<file path="src/rtl/reset_sequencer.sv">
`default_nettype none
// ============================================================================
//  Module      : reset_sequencer
//  Description : Releases NUM_STAGES active-low stage resets one at a time in
//                ascending order. Every stage is held in reset for HOLD_CYCLES
//                clocks first. The next stage is released only once the
//                current stage reports ready and GAP_CYCLES clocks have passed
//                since its release.
//  Ports       : clock         - system clock
//                reset         - synchronous, active-high
//                sw_reset_req  - software request to restart the sequence
//                stage_ready   - per-stage "initialisation complete"
//                stage_reset_n - per-stage active-low reset (registered)
//                seq_busy      - sequence in progress (registered)
//                seq_done      - all stages released and ready (registered)
//                timeout_err   - sticky stage-ready timeout flag (registered)
//  Options     : RST_SEQ_TIMEOUT_EN - when defined, a stage that stays
//                not-ready for TIMEOUT_CYCLES clocks in WAIT drives the block
//                into FAULT. When undefined, WAIT never times out and
//                timeout_err is constant 0.
//  Revision    : 1.0 - initial release
// ============================================================================
module reset_sequencer #(
    parameter int NUM_STAGES     = 4,
    parameter int HOLD_CYCLES    = 8,
    parameter int GAP_CYCLES     = 4,
    parameter int TIMEOUT_CYCLES = 256
) (
    input  logic                  clock,
    input  logic                  reset,
    input  logic                  sw_reset_req,
    input  logic [NUM_STAGES-1:0] stage_ready,
    output logic [NUM_STAGES-1:0] stage_reset_n,
    output logic                  seq_busy,
    output logic                  seq_done,
    output logic                  timeout_err
);

    // Stop elaboration when a parameter would mis-size the counters or the index.
    if (NUM_STAGES < 2 || NUM_STAGES > 8 || HOLD_CYCLES < 1 ||
        GAP_CYCLES < 1 || TIMEOUT_CYCLES < 1) begin : g_param_check
        $error("reset_sequencer: parameter out of legal range");
    end

    localparam int c_IDX_W     = $clog2(NUM_STAGES);
    localparam int c_CNT_LIMIT = (HOLD_CYCLES > GAP_CYCLES) ? HOLD_CYCLES : GAP_CYCLES;
    localparam int c_CNT_W     = $clog2(c_CNT_LIMIT + 1);

    localparam logic [NUM_STAGES-1:0] c_STAGE0 = NUM_STAGES'(1);

    localparam logic [2:0] c_ST_HOLD    = 3'd0;
    localparam logic [2:0] c_ST_RELEASE = 3'd1;
    localparam logic [2:0] c_ST_WAIT    = 3'd2;
    localparam logic [2:0] c_ST_DONE    = 3'd3;
    localparam logic [2:0] c_ST_FAULT   = 3'd4;

    logic [2:0]         r_state;
    logic [c_IDX_W-1:0] r_k;      // index of the stage most recently released
    logic [c_CNT_W-1:0] r_cnt;    // hold count in HOLD, clocks since release otherwise

    logic w_ready_k;
    logic w_gap_met;
    logic w_last_stage;
    logic w_tmo_fire;

    assign w_ready_k    = stage_ready[r_k];
    // Checked before the edge: a count of GAP-1 becomes GAP on the advancing edge.
    assign w_gap_met    = (r_cnt >= c_CNT_W'(GAP_CYCLES - 1));
    assign w_last_stage = (r_k == c_IDX_W'(NUM_STAGES - 1));

    // ------------------------------------------------------------------------
    // Sequencing FSM. All outputs except timeout_err are registered here.
    // ------------------------------------------------------------------------
    always_ff @(posedge clock) begin
        if (reset || sw_reset_req) begin
            r_state       <= c_ST_HOLD;
            r_k           <= '0;
            r_cnt         <= '0;
            stage_reset_n <= '0;
            seq_busy      <= 1'b1;
            seq_done      <= 1'b0;
        end else begin
            case (r_state)
                c_ST_HOLD: begin
                    if (r_cnt == c_CNT_W'(HOLD_CYCLES - 1)) begin
                        // Stage 0 comes out of reset on the edge that enters RELEASE.
                        r_state       <= c_ST_RELEASE;
                        r_k           <= '0;
                        r_cnt         <= '0;
                        stage_reset_n <= c_STAGE0;
                    end else begin
                        r_cnt <= r_cnt + c_CNT_W'(1);
                    end
                end

                c_ST_RELEASE: begin
                    r_state <= c_ST_WAIT;
                    if (r_cnt != {c_CNT_W{1'b1}}) begin
                        r_cnt <= r_cnt + c_CNT_W'(1);
                    end
                end

                c_ST_WAIT: begin
                    if (w_ready_k && w_gap_met) begin
                        if (w_last_stage) begin
                            r_state  <= c_ST_DONE;
                            seq_busy <= 1'b0;
                            seq_done <= 1'b1;
                        end else begin
                            r_state       <= c_ST_RELEASE;
                            r_k           <= r_k + c_IDX_W'(1);
                            r_cnt         <= '0;
                            stage_reset_n <= stage_reset_n | (c_STAGE0 << (r_k + c_IDX_W'(1)));
                        end
                    end else if (w_tmo_fire) begin
                        r_state       <= c_ST_FAULT;
                        stage_reset_n <= '0;
                        seq_busy      <= 1'b0;
                    end else if (r_cnt != {c_CNT_W{1'b1}}) begin
                        r_cnt <= r_cnt + c_CNT_W'(1);
                    end
                end

                // DONE and FAULT are left only through reset or sw_reset_req.
                c_ST_DONE:  r_state <= c_ST_DONE;
                c_ST_FAULT: r_state <= c_ST_FAULT;

                default: begin
                    r_state       <= c_ST_HOLD;
                    r_k           <= '0;
                    r_cnt         <= '0;
                    stage_reset_n <= '0;
                    seq_busy      <= 1'b1;
                    seq_done      <= 1'b0;
                end
            endcase
        end
    end

    // ------------------------------------------------------------------------
    // Optional stage-ready timeout
    // ------------------------------------------------------------------------
`ifdef RST_SEQ_TIMEOUT_EN
    localparam int c_TMO_W = (TIMEOUT_CYCLES > 1) ? $clog2(TIMEOUT_CYCLES) : 1;

    logic [c_TMO_W-1:0] r_tmo;    // clocks spent in WAIT for the current stage

    assign w_tmo_fire = (r_state == c_ST_WAIT) && !w_ready_k &&
                        (r_tmo == c_TMO_W'(TIMEOUT_CYCLES - 1));

    always_ff @(posedge clock) begin
        if (reset || sw_reset_req) begin
            r_tmo       <= '0;
            timeout_err <= 1'b0;
        end else begin
            if (r_state == c_ST_WAIT) begin
                if (r_tmo != {c_TMO_W{1'b1}}) begin
                    r_tmo <= r_tmo + c_TMO_W'(1);
                end
            end else begin
                r_tmo <= '0;
            end
            if (w_tmo_fire) begin
                timeout_err <= 1'b1;
            end
        end
    end
`else
    assign w_tmo_fire  = 1'b0;
    assign timeout_err = 1'b0;
`endif

endmodule
`default_nettype wire

</file>
<file path="config.mk">
export PLATFORM = ihp-sg13g2
export DESIGN_NAME = reset_sequencer
export DESIGN_NICKNAME = d
export VERILOG_FILES = /design/src/rtl/reset_sequencer.sv
export SDC_FILE = /design/constraint.sdc
export NUM_CORES = 1
export LEC_CHECK = 0
export BUFFER_PORTS_ARGS = -buffer_cell sg13g2_buf_1
export CAP_MARGIN = 30
export CORE_UTILIZATION = 27
export DETAILED_ROUTE_END_ITERATION = 7
export GPL_TIMING_DRIVEN = 0
export MAX_ROUTING_LAYER = Metal4
export PLACE_DENSITY = 0.43
export SYNTH_ARGS = -nofsm -noshare
export SYNTH_HDL_FRONTEND = slang
export SYNTH_SLANG_ARGS = --single-unit
</file>
<file path="constraint.sdc">
create_clock -name clock -period 1.5 [get_ports clock]
set_clock_uncertainty 0.2 [all_clocks]
set_input_delay 0.225 -clock clock [delete_from_list [all_inputs] [get_ports clock]]
set_output_delay 0.225 -clock clock [all_outputs]
set_load 0.05 [all_outputs]
</file>
<file path="ihp-sg13g2_excerpts/config.mk">
# Excerpt of ihp-sg13g2/config.mk
# The design's config.mk overrides what is set with ?=.
export DONT_USE_CELLS += \
sg13g2_lgcp_1 \
sg13g2_sighold \
sg13g2_slgcp_1 \
sg13g2_dfrbp_2
export IO_PLACER_V ?= Metal2
export IO_PLACER_H ?= Metal3
export MIN_ROUTING_LAYER    ?= Metal2
export MAX_ROUTING_LAYER    ?= Metal5
</file>
<file path="ihp-sg13g2_excerpts/tech.lef">
# Excerpt of ihp-sg13g2/lef/sg13g2_tech.lef
LAYER Metal2
  TYPE ROUTING ;
  DIRECTION VERTICAL ;
  PITCH 0.48 ;
  WIDTH 0.20 ;
END Metal2
LAYER Metal3
  TYPE ROUTING ;
  DIRECTION HORIZONTAL ;
  PITCH 0.42 ;
  WIDTH 0.20 ;
END Metal3
LAYER Metal4
  TYPE ROUTING ;
  DIRECTION VERTICAL ;
  PITCH 0.48 ;
  WIDTH 0.20 ;
END Metal4
LAYER Metal5
  TYPE ROUTING ;
  DIRECTION HORIZONTAL ;
  PITCH 0.42 ;
  WIDTH 0.20 ;
END Metal5
# Excerpt of ihp-sg13g2/lef/sg13g2_stdcell.lef
SITE CoreSite
  CLASS CORE ;
  SIZE 0.48 BY 3.78 ;
END CoreSite
</file>
<file path="ihp-sg13g2_excerpts/setRC.tcl">
# Excerpt of ihp-sg13g2/setRC.tcl
# kohm/um and pF/um, for estimates until the routed wires are extracted.
set_layer_rc -layer Metal2 -resistance 2.53519E-03 -capacitance 1.69121E-04
set_layer_rc -layer Metal3 -resistance 1.54329E-03 -capacitance 1.82832E-04
set_layer_rc -layer Metal4 -resistance 6.31424E-04 -capacitance 1.66454E-04
set_layer_rc -layer Metal5 -resistance 6.84051E-04 -capacitance 8.57431E-05
set_wire_rc -signal -resistance 2.07259E-03 -capacitance 1.73072E-04
set_wire_rc -clock -resistance 2.48603E-03 -capacitance 1.44812E-04
</file>
<file path="ihp-sg13g2_excerpts/cells.lib">
/* An excerpt, not the whole library; the values are those that the flow read. Cells: for some kinds
   of gate, the type with the most instances after synthesis (run 1). It also covers part of the
   worst setup path after layout (run 1). Delay tables are given for some arcs of that path, cut to
   the rows and columns near its slews and loads. Where several tables fit an arc's edges, the
   slowest sets its delay; tables that set no delay on this path are left out. The other tables are
   samples, cut to their first index points. Other cells, attributes and tables are omitted. */
/* ihp-sg13g2/lib/sg13g2_stdcell_typ_1p20V_25C.lib */
library (sg13g2_stdcell_typ_1p20V_25C) {
  delay_model : table_lookup;
  capacitive_load_unit (1,pf);
  leakage_power_unit : "1pW";
  time_unit : "1ns";
  voltage_unit : "1V";
  nom_temperature : 25;
  nom_voltage : 1.2;
  operating_conditions (sg13g2_stdcell_typ_1p20V_25C) {
    process : 1;
    temperature : 25;
    voltage : 1.2;
  }
  power_lut_template (POWER_7x7ds1) {
    variable_1 : input_transition_time;
    variable_2 : total_output_net_capacitance;
  }
  lu_table_template (TIMING_DELAY_7x7ds1) {
    variable_1 : input_net_transition;
    variable_2 : total_output_net_capacitance;
  }
  power_lut_template (passive_POWER_7x1ds1) {
    variable_1 : input_transition_time;
  }
  cell (sg13g2_a221oi_1) {
    area : 14.5152;
    pin (Y) {
      direction : "output";
      function : "!((A1*A2)+(B1*B2)+C1)";
      timing () {
        related_pin : "A2";
        timing_sense : negative_unate;
        timing_type : combinational;
        when : "(A1 * B1 * !B2 * !C1)";
        cell_rise (TIMING_DELAY_7x7ds1) {
          index_1 ("0.0186, 0.0966");
          index_2 ("0.001, 0.0234");
          values ( \
            "0.118621, 0.318279", \
            "0.148888, 0.349803" \
          );
        }
      }
    }
    pin (A1) {
      direction : "input";
      capacitance : 0.00296655;
      rise_capacitance : 0.00294125;
      fall_capacitance : 0.00299185;
    }
    pin (A2) {
      direction : "input";
      capacitance : 0.00300247;
      rise_capacitance : 0.00305076;
      fall_capacitance : 0.00295419;
    }
    pin (B1) {
      direction : "input";
      capacitance : 0.00292453;
      rise_capacitance : 0.00291621;
      fall_capacitance : 0.00293285;
    }
    pin (B2) {
      direction : "input";
      capacitance : 0.00302059;
      rise_capacitance : 0.00308525;
      fall_capacitance : 0.00295594;
    }
    pin (C1) {
      direction : "input";
      capacitance : 0.0028559;
      rise_capacitance : 0.00293337;
      fall_capacitance : 0.00277843;
    }
  }
  cell (sg13g2_buf_4) {
    area : 14.5152;
    pin (X) {
      direction : "output";
      function : "A";
      timing () {
        related_pin : "A";
        timing_sense : positive_unate;
        timing_type : combinational;
        cell_rise (TIMING_DELAY_7x7ds1) {
          index_1 ("0.0186, 0.0966");
          index_2 ("0.001, 0.0936");
          values ( \
            "0.0708627, 0.146472", \
            "0.112562, 0.189354" \
          );
        }
      }
    }
    pin (A) {
      direction : "input";
      capacitance : 0.00370215;
      rise_capacitance : 0.0038592;
      fall_capacitance : 0.00354511;
    }
  }
  cell (sg13g2_dfrbpq_1) {
    area : 48.9888;
    cell_leakage_power : 510.516;
    pin (Q) {
      direction : "output";
      function : "IQ";
    }
    pin (CLK) {
      direction : "input";
      capacitance : 0.00276968;
      rise_capacitance : 0.00296935;
      fall_capacitance : 0.00253673;
      internal_power () {
        rise_power (passive_POWER_7x1ds1) {
          index_1 ("0.0186, 0.0966, 0.174");
          values ( \
            "0.0110468, 0.0106605, 0.0106869" \
          );
        }
      }
    }
    pin (D) {
      direction : "input";
      capacitance : 0.00141962;
      rise_capacitance : 0.00140953;
      fall_capacitance : 0.00142972;
    }
    pin (RESET_B) {
      direction : "input";
      capacitance : 0.00508666;
      rise_capacitance : 0.00509659;
      fall_capacitance : 0.00507838;
    }
    ff (IQ,IQN) {
      clear : "RESET_B'";
      clocked_on : "CLK";
      next_state : "D";
    }
  }
  cell (sg13g2_dfrbpq_2) {
    area : 50.8032;
    pin (Q) {
      direction : "output";
      function : "IQ";
      timing () {
        related_pin : "CLK";
        timing_sense : non_unate;
        timing_type : rising_edge;
        cell_rise (TIMING_DELAY_7x7ds1) {
          index_1 ("0.0186, 0.0966");
          index_2 ("0.001, 0.0468");
          values ( \
            "0.167479, 0.239245", \
            "0.205028, 0.276785" \
          );
        }
      }
    }
    pin (CLK) {
      direction : "input";
      capacitance : 0.00277906;
      rise_capacitance : 0.00297907;
      fall_capacitance : 0.00254571;
    }
    pin (D) {
      direction : "input";
      capacitance : 0.00142328;
      rise_capacitance : 0.00141333;
      fall_capacitance : 0.00143324;
    }
    pin (RESET_B) {
      direction : "input";
      capacitance : 0.00513072;
      rise_capacitance : 0.00514108;
      fall_capacitance : 0.00512209;
    }
    ff (IQ,IQN) {
      clear : "RESET_B'";
      clocked_on : "CLK";
      next_state : "D";
    }
  }
  cell (sg13g2_nand2_1) {
    area : 7.2576;
    cell_leakage_power : 81.2456;
    pin (Y) {
      direction : "output";
      function : "!(A*B)";
    }
    pin (A) {
      direction : "input";
      capacitance : 0.00288593;
      rise_capacitance : 0.00292764;
      fall_capacitance : 0.00284422;
    }
    pin (B) {
      direction : "input";
      capacitance : 0.00297812;
      rise_capacitance : 0.00309603;
      fall_capacitance : 0.0028602;
    }
  }
  cell (sg13g2_nor2_1) {
    area : 7.2576;
    cell_leakage_power : 82.9235;
    pin (Y) {
      direction : "output";
      function : "!(A+B)";
    }
    pin (A) {
      direction : "input";
      capacitance : 0.00304068;
      rise_capacitance : 0.00301218;
      fall_capacitance : 0.00306918;
    }
    pin (B) {
      direction : "input";
      capacitance : 0.00291906;
      rise_capacitance : 0.00299277;
      fall_capacitance : 0.00284534;
    }
  }
  cell (sg13g2_o21ai_1) {
    area : 9.072;
    cell_leakage_power : 126.64;
    pin (Y) {
      direction : "output";
      function : "!((A1+A2)*B1)";
      timing () {
        related_pin : "B1";
        timing_sense : negative_unate;
        timing_type : combinational;
        when : "(!A1 * A2)";
        cell_rise (TIMING_DELAY_7x7ds1) {
          index_1 ("0.0186, 0.0966");
          index_2 ("0.001, 0.0234");
          values ( \
            "0.0262113, 0.103863", \
            "0.049992, 0.147256" \
          );
        }
      }
      internal_power () {
        related_pin : "B1";
        rise_power (POWER_7x7ds1) {
          index_1 ("0.0186, 0.0966");
          index_2 ("0.001, 0.0234");
          values ( \
            "0.00172614, 0.00224959", \
            "0.00156982, 0.00200902" \
          );
        }
      }
    }
    pin (A1) {
      direction : "input";
      capacitance : 0.00337155;
      rise_capacitance : 0.00346418;
      fall_capacitance : 0.00327892;
    }
    pin (A2) {
      direction : "input";
      capacitance : 0.0033406;
      rise_capacitance : 0.00352754;
      fall_capacitance : 0.00315366;
    }
    pin (B1) {
      direction : "input";
      capacitance : 0.00320963;
      rise_capacitance : 0.00329962;
      fall_capacitance : 0.00311964;
    }
  }
}
</file>
After elaboration in Yosys (flattened, before gate mapping)
Cells that the tools add are included.
{ "totals": {"register_bits": 15, "mem_bits_rw": 0, "out_inout_bits": 7, "latchBits": 0, "elab_cells": 62, "n_memories": 0, "romBits": 0} }
{ "op_classes": {"n_shift": 1, "reduce_logical": 10, "mux": 25, "n_lt_le_gt_ge": 2, "eq_ne": 12, "addsub": 2, "div_mod_pow": 0, "multipliers": 0, "bitwise": 4} }
{ "op_table": {"columns": ["cell", "count"], "rows": [
  ["2-to-1 mux 4 bit", 7],
  ["one-hot mux 4 bit (4 select lines)", 1],
  ["one-hot mux 3 bit (5 select lines)", 1],
  ["one-hot mux 4 bit (3 select lines)", 1],
  ["2-to-1 mux 2 bit", 4],
  ["inequality test 2 bit (second input constant)", 4],
  ["equality test 3 x 2 -> 1 bit (second input constant)", 2],
  ["2-to-1 mux 3 bit", 2],
  ["one-hot mux 2 bit (3 select lines)", 1],
  ["2-to-1 mux 1 bit", 5],
  ["adder 4 x 1 -> 4 bit (second input constant)", 1],
  ["equality test 4 x 3 -> 1 bit (second input constant)", 1],
  [">= comparator 4 x 2 -> 1 bit (second input constant)", 1],
  ["inequality test 4 bit (second input constant)", 1],
  ["OR 4 bit", 1],
  ["one-hot mux 1 bit (2 select lines)", 2],
  ["AND reduction 2 bit", 2],
  ["AND reduction 4 bit", 1],
  ["OR reduction 4 bit", 1],
  ["left shift 1 x 2 -> 4 bit (first input constant)", 1],
  ["equality test 3 x 1 -> 1 bit (second input constant)", 1],
  ["equality test 3 bit (second input constant)", 1],
  ["logical NOT 3 bit", 1],
  ["less-than comparator 2 x 3 -> 1 bit (second input constant)", 1],
  ["other kinds (10)", 12]
]} }

Depth between registers and ports, before layout
Gate-level depths: netlist (run 1).
{ "logic_depth": {"word_depth": 6, "mapped_depth": 7} }

Least setup slack after synthesis (run 1)
OpenSTA, ideal clock, no wires.
{ "synth_timing": {"path_kind": "reg-to-reg", "start": "register r_k[0]", "end": "register r_cnt[1]", "required_ps": 1183, "n_path_buf": 2, "setup_slack_ps": 170, "setup_time_ps": 117, "path_stages_with_launch": 8, "synth_period_minus_slack_ps": 1330, "t_arrival_ps": 1013, "path_cell_list": "dfrbpq_1 buf_16 mux4_1 o21ai_1 buf_4 a21oi_2 a221oi_1 a21o_1"} }
{ "synth_via": {"elab_chain_len": 5, "elab_cells_between_ends": 8, "classes_between": "eq/ne (2); mux (4); reduce/logical (2)"} }
{ "synth_rtl": {"columns": ["item", "line_no", "rtl"], "rows": [
  ["start, declared", "58", "logic [c_IDX_W-1:0] r_k;"],
  ["start signal, assigned", "111", "r_k <= r_k + c_IDX_W'(1);"],
  ["binary-select mux 1 bit (select 2 bit)", "66", "assign w_ready_k = stage_ready[r_k];"],
  ["2-to-1 mux 1 bit (not written as such)", "66", null],
  ["logical AND 1 bit", "104", "if (w_ready_k && w_gap_met) begin"],
  ["2-to-1 mux 4 bit or inequality test 3 bit (tied branches)", null, null],
  ["one-hot mux 4 bit (4 select lines) or AND reduction 2 bit (tied branches)", null, null],
  ["end signal, assigned", "92", "r_cnt <= r_cnt + c_CNT_W'(1);"],
  ["end signal, assigned", "99", "r_cnt <= r_cnt + c_CNT_W'(1);"],
  ["end signal, assigned", "120", "r_cnt <= r_cnt + c_CNT_W'(1);"],
  ["end, declared", "59", "logic [c_CNT_W-1:0] r_cnt;"]
]} }
Parallel ways exist; a longest one is shown, timed or not. The select of a mux whose other input is x is not followed.
A chain may end at the register's enable or synchronous reset.

Worst setup path in the final report (run 1)
Ends and elaborated chain as after synthesis.

Use of the excerpt's cells after synthesis (run 1)
{ "synth_cells_by_type": {"columns": ["lib_cell", "count", "total_area_um2"], "rows": [
  ["dfrbpq_1", 15, 734.8],
  ["o21ai_1", 14, 127.0],
  ["nand2_1", 12, 87.1],
  ["nor2_1", 11, 79.8],
  ["a221oi_1", 2, 29.0],
  ["buf_4", 1, 14.5],
  ["other types (23)", 71, 749.2],
  ["all cells", 126, 1821.5]
]} }

Worst setup path after layout (run 1), arc by arc
With extracted wires. A load is pins plus wire; the timer also models wire resistance, so a delay can differ from the table's value at that load.
{ "layout_path_start": {"path_kind": "reg-to-reg", "launch_clock_arrival_ns": 0.1814} }
{ "layout_arcs": {"columns": ["lib_cell", "arc", "edges", "wire_delay_in_ns", "input_slew_ns", "load_cap_pF", "arc_delay_ns"], "rows": [
  ["dfrbpq_2", "CLK->Q", "rise->rise", 0.0000, 0.0356, 0.0218, 0.2081],
  ["buf_16", "A->X", "rise->rise", 0.0002, 0.0563, 0.0434, 0.0824],
  ["mux4_1", "S0->X", "rise->fall", 0.0013, 0.0260, 0.0183, 0.2608],
  ["o21ai_1", "B1->Y", "fall->rise", 0.0005, 0.0875, 0.0049, 0.0636],
  ["buf_4", "A->X", "rise->rise", 0.0000, 0.0836, 0.0340, 0.1327],
  ["a21oi_2", "A1->Y", "rise->fall", 0.0006, 0.0507, 0.0121, 0.0724],
  ["a221oi_1", "A2->Y", "fall->rise", 0.0001, 0.0643, 0.0044, 0.1663],
  ["a21o_1", "A2->X", "rise->rise", 0.0000, 0.1277, 0.0023, 0.1317]
]} }
{ "layout_path_end": {"t_arrival_ns": 1.3022, "required_ns": 1.3688, "setup_slack_ns": 0.0666} }

==> flow_summary.ini, run 1 <==
[power]
ir_drop_uv = 2870
p_leak_nw = 276
finalPower_uw = 790
powerDensity_mw_per_mm2 = 364

[floorplanning]
core_area_mm2 = 0.00648
taps = 0
start_util = 0.281
die_x_um = 117
die_y_um = 117
io_pins = 14
dieArea_mm2 = 0.0137
rows = 21

[timing]
tightest_slew_ns = 0.295
max_freq_mhz = 698
setup_slack_ns = 0.0666
finalHoldViolations = 0
max-slew-margin-rel = 0.882
maxSlewViolCount = 0
setup_viol = 0
rsz0062_at_grt = false
drv_fanout = 0
fin_crit_ns = 1.43
post-route-period-util = 0.956

[place]
gp_congestion = 0.566
place_ws_ns = -0.211
dp_cells = 156
dp_hpwl_um = 2760
io_buffers = 12
placed_area_mm2 = 0.00204

[worst_setup_path]
critPathLaunchType = register
path_max_fanout = 8
ff2ff_setup_slack_ns = 0.07
crit_chain = buf_16 > mux4_1 > o21ai_1 > buf_4 > a21oi_2 > a221oi_1 > a21o_1
critPathSlowestCell = mux4_1
path_class = register to register
worst_ep_required_time_ns = 1.37
cp-end-kind = register
critical_path.max_stage_delay_ns = 0.26
cp.arrival_ns = 1.30

[synth]
yosysWarnings = 1
synth_ff_type = dfrbpq_1
netlist_top_cells_count = 15 x dfrbpq_1, 14 x o21ai_1, 12 x nand2_1, 11 x nor2_1, 10 x a21oi_1
syn_inst = 126
seq_area_frac_synth = 0.403
yosysTopAreaCell = dfrbpq_1
avgSynthCellArea_um2 = 14.5
ys_ff_latch = 15
synth.top_cells.by_area = dfrbpq_1 40%, o21ai_1 7.0%, a21oi_1 5.0%
syn_area_mm2 = 0.00182
synth.distinct_cells = 29
synth_most_common_cell = dfrbpq_1
synth_top_area_share = 0.403

[final_layout]
stdcell_count = 166
diodes = 0
fin_util = 0.335
drive_gt1_frac = 0.102
syn_to_final_growth_pct = 19.0
stdcell_area_mm2 = 0.00217
final_net_count = 174

[global_route]
use_metal3 = 0.0632
grt_first_pass_wirelength_um = 5780
grt-ovfl-total = 0
use_metal2 = 0.0952
grt_busiest_layer = Metal2
grt_util_metal4 = 0
grt_pass1_vias = 1023
grt_max_degree = 9
track_usage = 0.0539
antenna_found_initial = 0

[cts]
h-tree-depth = 2
clkLatencyLatePin_ns = 0.18
path_clk_slew_ns = 0.04
numClockSinks = 15
cts_tree = built
clk_path_buf_depth = 2
root_buffer = buf_4
cts_hold_buffers = 0
cts-buffers-inserted = 5

[route]
drc_errors = 0
via_count = 940
antenna_left = 0
wl_um = 3650
viasPerCell = 5.66
drt_first_pass_iters = 4
routedWlPerCell_um = 22.0
drtIter0Drc = 32

[min_path]
hold_path_class = register to register

[status]
status = complete, no violations

[job]
maxCapViolCount = 0
## logic make-up (layout without fill, tap and decap cells)
logic type | after synthesis | after routing | synth area share
mux | 1 | 1 | 0.0209
simple gates | 60 | 60 | 0.287
flops | 15 | 15 | 0.403
compound gates | 36 | 36 | 0.204
other cells | 2 | 16 | 0.00797
buf+inv | 12 | 38 | 0.0767
## final timing paths
kind	start	depth (start not counted)	to
hold / removal	stage_reset_n[2]	2	stage_reset_n[2]
setup / recovery	r_k[0]	7	r_cnt[1]
setup reg to reg	r_k[0]	7	r_cnt[1]
hold reg to reg	stage_reset_n[2]	2	stage_reset_n[2]
## worst max-delay path: cells and delay by family, from the launching register on
kind	cells	cell delay, ns
multiplexers	1	0.26
AO/OA/AOI/OAI	4	0.43
buffers and inverters	2	0.21
flip-flops	1	0.21
## final cells by class
cell class,instances,area [um^2]
multi-input combinational,97,943
buffer,5,61.7
sequential,15,737
clock buffer,5,72.6
fill,438,4310
tie,16,116
inverter,6,32.7
timing repair buffer,21,200
clock inverter,1,5.44
## flip-flops by register name (all words and copies together), names as in the netlist
name,count
r_cnt,4
r_k,2
seq_busy,1
r_state,3
seq_done,1
stage_reset_n,4
## where the power goes
part,switching (mW),internal [mW]
Sequential,0.00193,0.540
Combinational,0.0196,0.00941
Clock,0.0950,0.124
Total,0.116,0.673
## metal layers
metal / share of wire / vias to the layer above / wire (um)
Metal2: 0.55 / 416 / 1990
Metal3: 0.44 / 12 / 1600
Metal5: 0 / - / 0
Metal4: 0.014 / 0 / 51
Metal1: - / 512 / -
## timing repair
item / in CTS / in global routing
setup buffers: 3 / 2
pin swaps: 2 / 3
endpoints found under the setup margin: 13 / 8
resized for setup: 4 / 4
## stage by stage
step	TNS, ns	hold slack [ns]
floorplan	0	0.101
detailed placement	-1.75	0.0735
finish	0	0.0784
CTS	0	0.0840
global route	0	0.105
global placement	0	0.0695
## cell usage in the layout, fill, tap and decap left out, drive strengths merged
cell type | Yosys | final
buf | 6 | 31
tiehi | 1 | 15
dfrbpq | 15 | 15
o21ai | 14 | 14
nand2 | 13 | 13
a21oi | 12 | 12
nor2 | 11 | 11
nand3 | 8 | 8
inv | 6 | 7
nand2b | 6 | 6
nor3 | 6 | 6
a21o | 5 | 5
or2 | 4 | 4
nor2b | 4 | 4
a22oi | 3 | 3
and2 | 2 | 2
nor4 | 2 | 2
and3 | 2 | 2
a221oi | 2 | 2
mux4 | 1 | 1
nand3b | 1 | 1
or3 | 1 | 1
tielo | 1 | 1
(Power assumes the default switching activity.)
==> run 2, diff against run 1 <==
--- a/config.mk
+++ b/config.mk
@@ -12,6 +12,7 @@
 export GPL_TIMING_DRIVEN = 0
 export MAX_ROUTING_LAYER = Metal4
 export PLACE_DENSITY = 0.43
+export REMOVE_ABC_BUFFERS = 1
 export SYNTH_ARGS = -nofsm -noshare
 export SYNTH_HDL_FRONTEND = slang
 export SYNTH_SLANG_ARGS = --single-unit
==> flow_summary.ini, run 2 (synthesis results as in run 1) <==
[status]
status = complete, no violations

[power]
power_frac_comb = 0.038
switching_power_uw = 119
intPower_uw = 673
switching_share = 0.151
p_leak_nw = 277
power.share.clock = 0.279
ir_drop_uv = 2000
powerDensity_mw_per_mm2 = 380
seq_power_share = 0.683

[min_path]
hold_path_class = register to register

[floorplanning]
dieArea_mm2 = 0.0137
start_util = 0.281
die_y_um = 117
core_area_mm2 = 0.00648
taps = 0
io_pins = 14
die_x_um = 117
rows = 21

[global_route]
antenna_found_initial = 0
grt_first_pass_wirelength_um = 5540
track_usage = 0.0510
grt_pass1_vias = 952
grt-ovfl-total = 0
grt_max_degree = 9

[final_layout]
final_common_cell = buf_1
diodes = 0
drive_gt1_frac = 0.0854
top_regs = r_cnt (4), stage_reset_n (4), r_state (3)
fin_util = 0.322
final_net_count = 172
layout_common_cells = 20 x buf_1, 15 x dfrbpq_1, 15 x tiehi, 14 x o21ai_1, 12 x nand2_1
stdcell_count = 164
stdcell_area_mm2 = 0.00209
syn_to_final_growth_pct = 14.5

[route]
wl_um = 3460
drt_first_pass_iters = 4
antenna_left = 0
via_count = 924
routedWlPerCell_um = 21.1
drc_errors = 0
drtIter0Drc = 57
viasPerCell = 5.63

[timing]
max_freq_mhz = 703
fin_crit_ns = 1.42
drv_fanout = 0
setup_viol = 0
post-route-period-util = 0.948
tns_ns = 0
finalHoldViolations = 0
maxSlewViolCount = 0
tightest_slew_ns = 0.308
max-slew-margin-rel = 0.877
setup_slack_ns = 0.0775

[worst_setup_path]
worst_ep_required_time_ns = 1.35
path_max_fanout = 8
cp-end-kind = register
ff2ff_setup_slack_ns = 0.08
path_class = register to register
critPathLaunchType = register
cp.arrival_ns = 1.27

[place]
placed_area_mm2 = 0.00195
io_buffers = 12
place_ws_ns = -0.0516
dp_cells = 152
gp_congestion = 0.582
dp_hpwl_um = 2600

[cts]
clk_path_buf_depth = 2
clkLatencyLatePin_ns = 0.18
root_buffer = buf_4
cts-buffers-inserted = 5
cts_tree = built
h-tree-depth = 2
path_clk_slew_ns = 0.03
numClockSinks = 15
cts_hold_buffers = 0

[job]
maxCapViolCount = 0
-- run 2: power by group through the flow --
stage          Sequential [mW]  Combinational [mW]  Clock (mW)
3_5_place_dp             0.547              0.0274           0
5_1_grt                  0.541              0.0343       0.252
3_3_place_gp             0.547              0.0278           0
6_report                 0.541              0.0300       0.222
2_1_floorplan            0.547              0.0190           0
4_1_cts                  0.541              0.0280       0.233
-- run 2: cell type report --
cell class                      count  area, um^2
Clock buffer                        5        72.6
Clock inverter                      1        5.44
Fill cell                         454        4390
Inverter                            6        32.7
Multi-Input combinational cell     97         943
Sequential cell                    15         735
Tie cell                           16         116
Timing Repair Buffer               24         181
-- run 2: final timing paths --
kind	startpoint	endpoint	cells after the start
setup reg to reg	r_state[1]	stage_reset_n[1]	7
hold reg to reg	stage_reset_n[2]	stage_reset_n[2]	2
hold / removal	stage_reset_n[2]	stage_reset_n[2]	2
setup / recovery	r_state[1]	stage_reset_n[1]	7
-- run 2: repair_timing --
action	in CTS	in global routing
pin swaps	1	1
setup endpoints to repair	5	7
setup buffers	3	3
resized for setup	1	3
-- run 2: worst max-delay path: stages, from the launching register on --
cell,delay [ns]
dfrbpq_1,0.18
buf_2,0.12
buf_2,0.13
or2_1,0.16
a21o_1,0.15
a21oi_2,0.14
nand3_1,0.11
o21ai_1,0.09
-- run 2: per-layer routing --
metal   up-vias  routed length [um]  track usage
Metal1      514                   -            -
Metal2      398                1780       0.0872
Metal4        0                  78            0
Metal3       12                1590       0.0619
Metal5        -                   0            -
-- run 2: through the flow --
| stage | hold WS [ns] | power, mW |
|---|---|---|
| after floorplan | 0.101 | 0.566 |
| after global placement | 0.0699 | 0.575 |
| after detailed placement | 0.0748 | 0.574 |
| after CTS | 0.0857 | 0.802 |
| after global routing | 0.0997 | 0.827 |
| final | 0.0824 | 0.793 |
==> run 3, diff against run 2 <==
--- a/config.mk
+++ b/config.mk
@@ -5,13 +5,14 @@
 export SDC_FILE = /design/constraint.sdc
 export NUM_CORES = 1
 export LEC_CHECK = 0
+export ABC_AREA = 1
 export BUFFER_PORTS_ARGS = -buffer_cell sg13g2_buf_1
 export CAP_MARGIN = 30
 export CORE_UTILIZATION = 27
 export DETAILED_ROUTE_END_ITERATION = 7
 export GPL_TIMING_DRIVEN = 0
 export MAX_ROUTING_LAYER = Metal4
-export PLACE_DENSITY = 0.43
+export PLACE_DENSITY = 0.44
 export REMOVE_ABC_BUFFERS = 1
 export SYNTH_ARGS = -nofsm -noshare
 export SYNTH_HDL_FRONTEND = slang
==> flow_summary.ini, run 3 <==
[timing]
fin_crit_ns = 1.37
max_freq_mhz = 732
setup_viol = 0
tns_ns = 0
maxSlewViolCount = 0
post-route-period-util = 0.910
max-slew-margin-rel = 0.913
finalHoldViolations = 0
setup_slack_ns = 0.134
rsz0062_at_grt = false
tightest_slew_ns = 0.219
drv_fanout = 0
hold_slack_ns = 0.0647

[worst_setup_path]
critical_path.max_stage_delay_ns = 0.23
ff2ff_setup_slack_ns = 0.13
reg2reg_to = stage_reset_n[3]
cp-end-kind = register
path_common_cell = inv_1
critPathLaunchType = register
rr_worst_depth = 10
cp.arrival_ns = 1.23
path_class = register to register
r2r-start = r_state[0]
path_max_fanout = 6
worst_ep_required_time_ns = 1.36
critPathSlowestCell = dfrbpq_1
crit_chain = inv_1 > nand2_2 > nor2_1 > inv_1 > nor2_2 > inv_2 > nand3_1 > o21ai_1 > buf_2 > a21oi_1

[synth]
syn_area_mm2 = 0.00163
yosysWarnings = 1
avgSynthCellArea_um2 = 13.4
synth_ff_type = dfrbpq_1
synth.top_cells.by_area = dfrbpq_1 45%, nand2_1 12%, a21oi_1 7.2%
yosysTopAreaCell = dfrbpq_1
seq_area_frac_synth = 0.450
ys_ff_latch = 15
netlist_top_cells_count = 28 x nand2_1, 15 x dfrbpq_1, 13 x a21oi_1, 13 x inv_1, 10 x nor2_1
synth.distinct_cells = 22
synth_most_common_cell = nand2_1
synth_top_area_share = 0.450
syn_inst = 122

[cts]
cts-buffers-inserted = 5
root_buffer = buf_4
cts_tree = built
numClockSinks = 15
clk_path_buf_depth = 2
path_clk_slew_ns = 0.04
clkLatencyLatePin_ns = 0.19
cts_hold_buffers = 0
h-tree-depth = 2

[route]
drtIter0Drc = 30
antenna_left = 0
drt_first_pass_iters = 4
via_count = 778
viasPerCell = 4.92
routedWlPerCell_um = 17.1
drc_errors = 0
wl_um = 2700

[min_path]
hold_path_class = input pin to register
worstHoldStart = sw_reset_req
holdPathStages = 3
whs_endpoint = seq_busy

[final_layout]
syn_to_final_growth_pct = 18.6
stdcell_count = 158
stdcell_area_mm2 = 0.00194
drive_gt1_frac = 0.171
layout_common_cells = 28 x nand2_1, 16 x buf_1, 15 x tiehi, 14 x inv_1, 14 x dfrbpq_1
diodes = 0
final_common_cell = nand2_1
fin_util = 0.331
final_net_count = 166
top_regs = r_cnt (4), stage_reset_n (4), r_state (3)

[status]
status = complete, no violations

[global_route]
grt_pass1_vias = 801
grt_max_degree = 9
grt-ovfl-total = 0
antenna_found_initial = 0
track_usage = 0.0460
grt_first_pass_wirelength_um = 4380

[floorplanning]
core_area_mm2 = 0.00584
io_pins = 14
start_util = 0.280
die_x_um = 113
taps = 0
die_y_um = 113
rows = 20
dieArea_mm2 = 0.0127

[power]
ir_drop_uv = 1570
powerDensity_mw_per_mm2 = 406
p_leak_nw = 247
finalPower_uw = 787

[job]
maxCapViolCount = 0

[place]
dp_cells = 148
dp_hpwl_um = 2190
io_buffers = 12
gp_congestion = 0.533
place_ws_ns = -0.0121
placed_area_mm2 = 0.00182
## run 3: changes by cell type in the layout (fill, tap and decap cells not counted), sizes merged, moves of 4 or more
cell / before / now
inv: 7 / 18
a21o: 5 / 0
o21ai: 14 / 4
nand2: 13 / 36
buf: 29 / 22
nand2b: 6 / 2
## run 3: final cells by class
cell class,count,area (um^2)
fillers,408,3910
multi-input cells,87,773
flip-flops and latches,15,737
repair buffers,17,125
tie cells,16,116
inverters,17,107
clock buffers,5,72.6
clock inverters,1,5.44
## run 3: how the worst max path moves through the flow
stage	to	slack [ns]	start
finish	stage_reset_n[3]	0.13	r_state[0]
global route	stage_reset_n[3]	0.002	r_state[0]
CTS	stage_reset_n[3]	0.04	r_k[0]
detailed placement	stage_reset_n[3]	-0.01	r_k[0]
global placement	stage_reset_n[3]	-0.04	r_k[0]
floorplan	stage_reset_n[2]	0.25	r_k[0]
## run 3: cells by family after synthesis
group | share of synthesized area
compound gates | 0.0944
flops | 0.450
simple gates | 0.359
xor+xnor | 0.0178
buf+inv | 0.0700
other cells | 0.00889
## run 3: worst max-delay path: cells and delay by family (launching register included)
kind                   cells  cell delay [ns]
DFF                        1             0.23
AOI/OAI and AO/OA          2             0.15
buffers and inverters      4             0.30
and+or+nand+nor            4             0.36
## run 3: repair_timing
| item | CTS | global route |
|---|---|---|
| setup endpoints to repair | 4 | 6 |
| pin swaps | 1 | 1 |
| setup buffers | 1 | 3 |
| gates resized for setup | 0 | 2 |
## run 3: layer usage
| layer | vias to the layer above | global-route usage | wire (um) |
|---|---|---|---|
| Metal1 | 451 | - | - |
| Metal5 | - | - | 0 |
| Metal2 | 319 | 0.0852 | 1520 |
| Metal4 | 0 | 0 | 32 |
| Metal3 | 8 | 0.0512 | 1140 |
## run 3: report_power, final
part           internal, mW  switching [mW]
Clock                 0.124          0.0965
Combinational       0.00917          0.0156
Sequential            0.540         0.00168
Total                 0.673           0.114
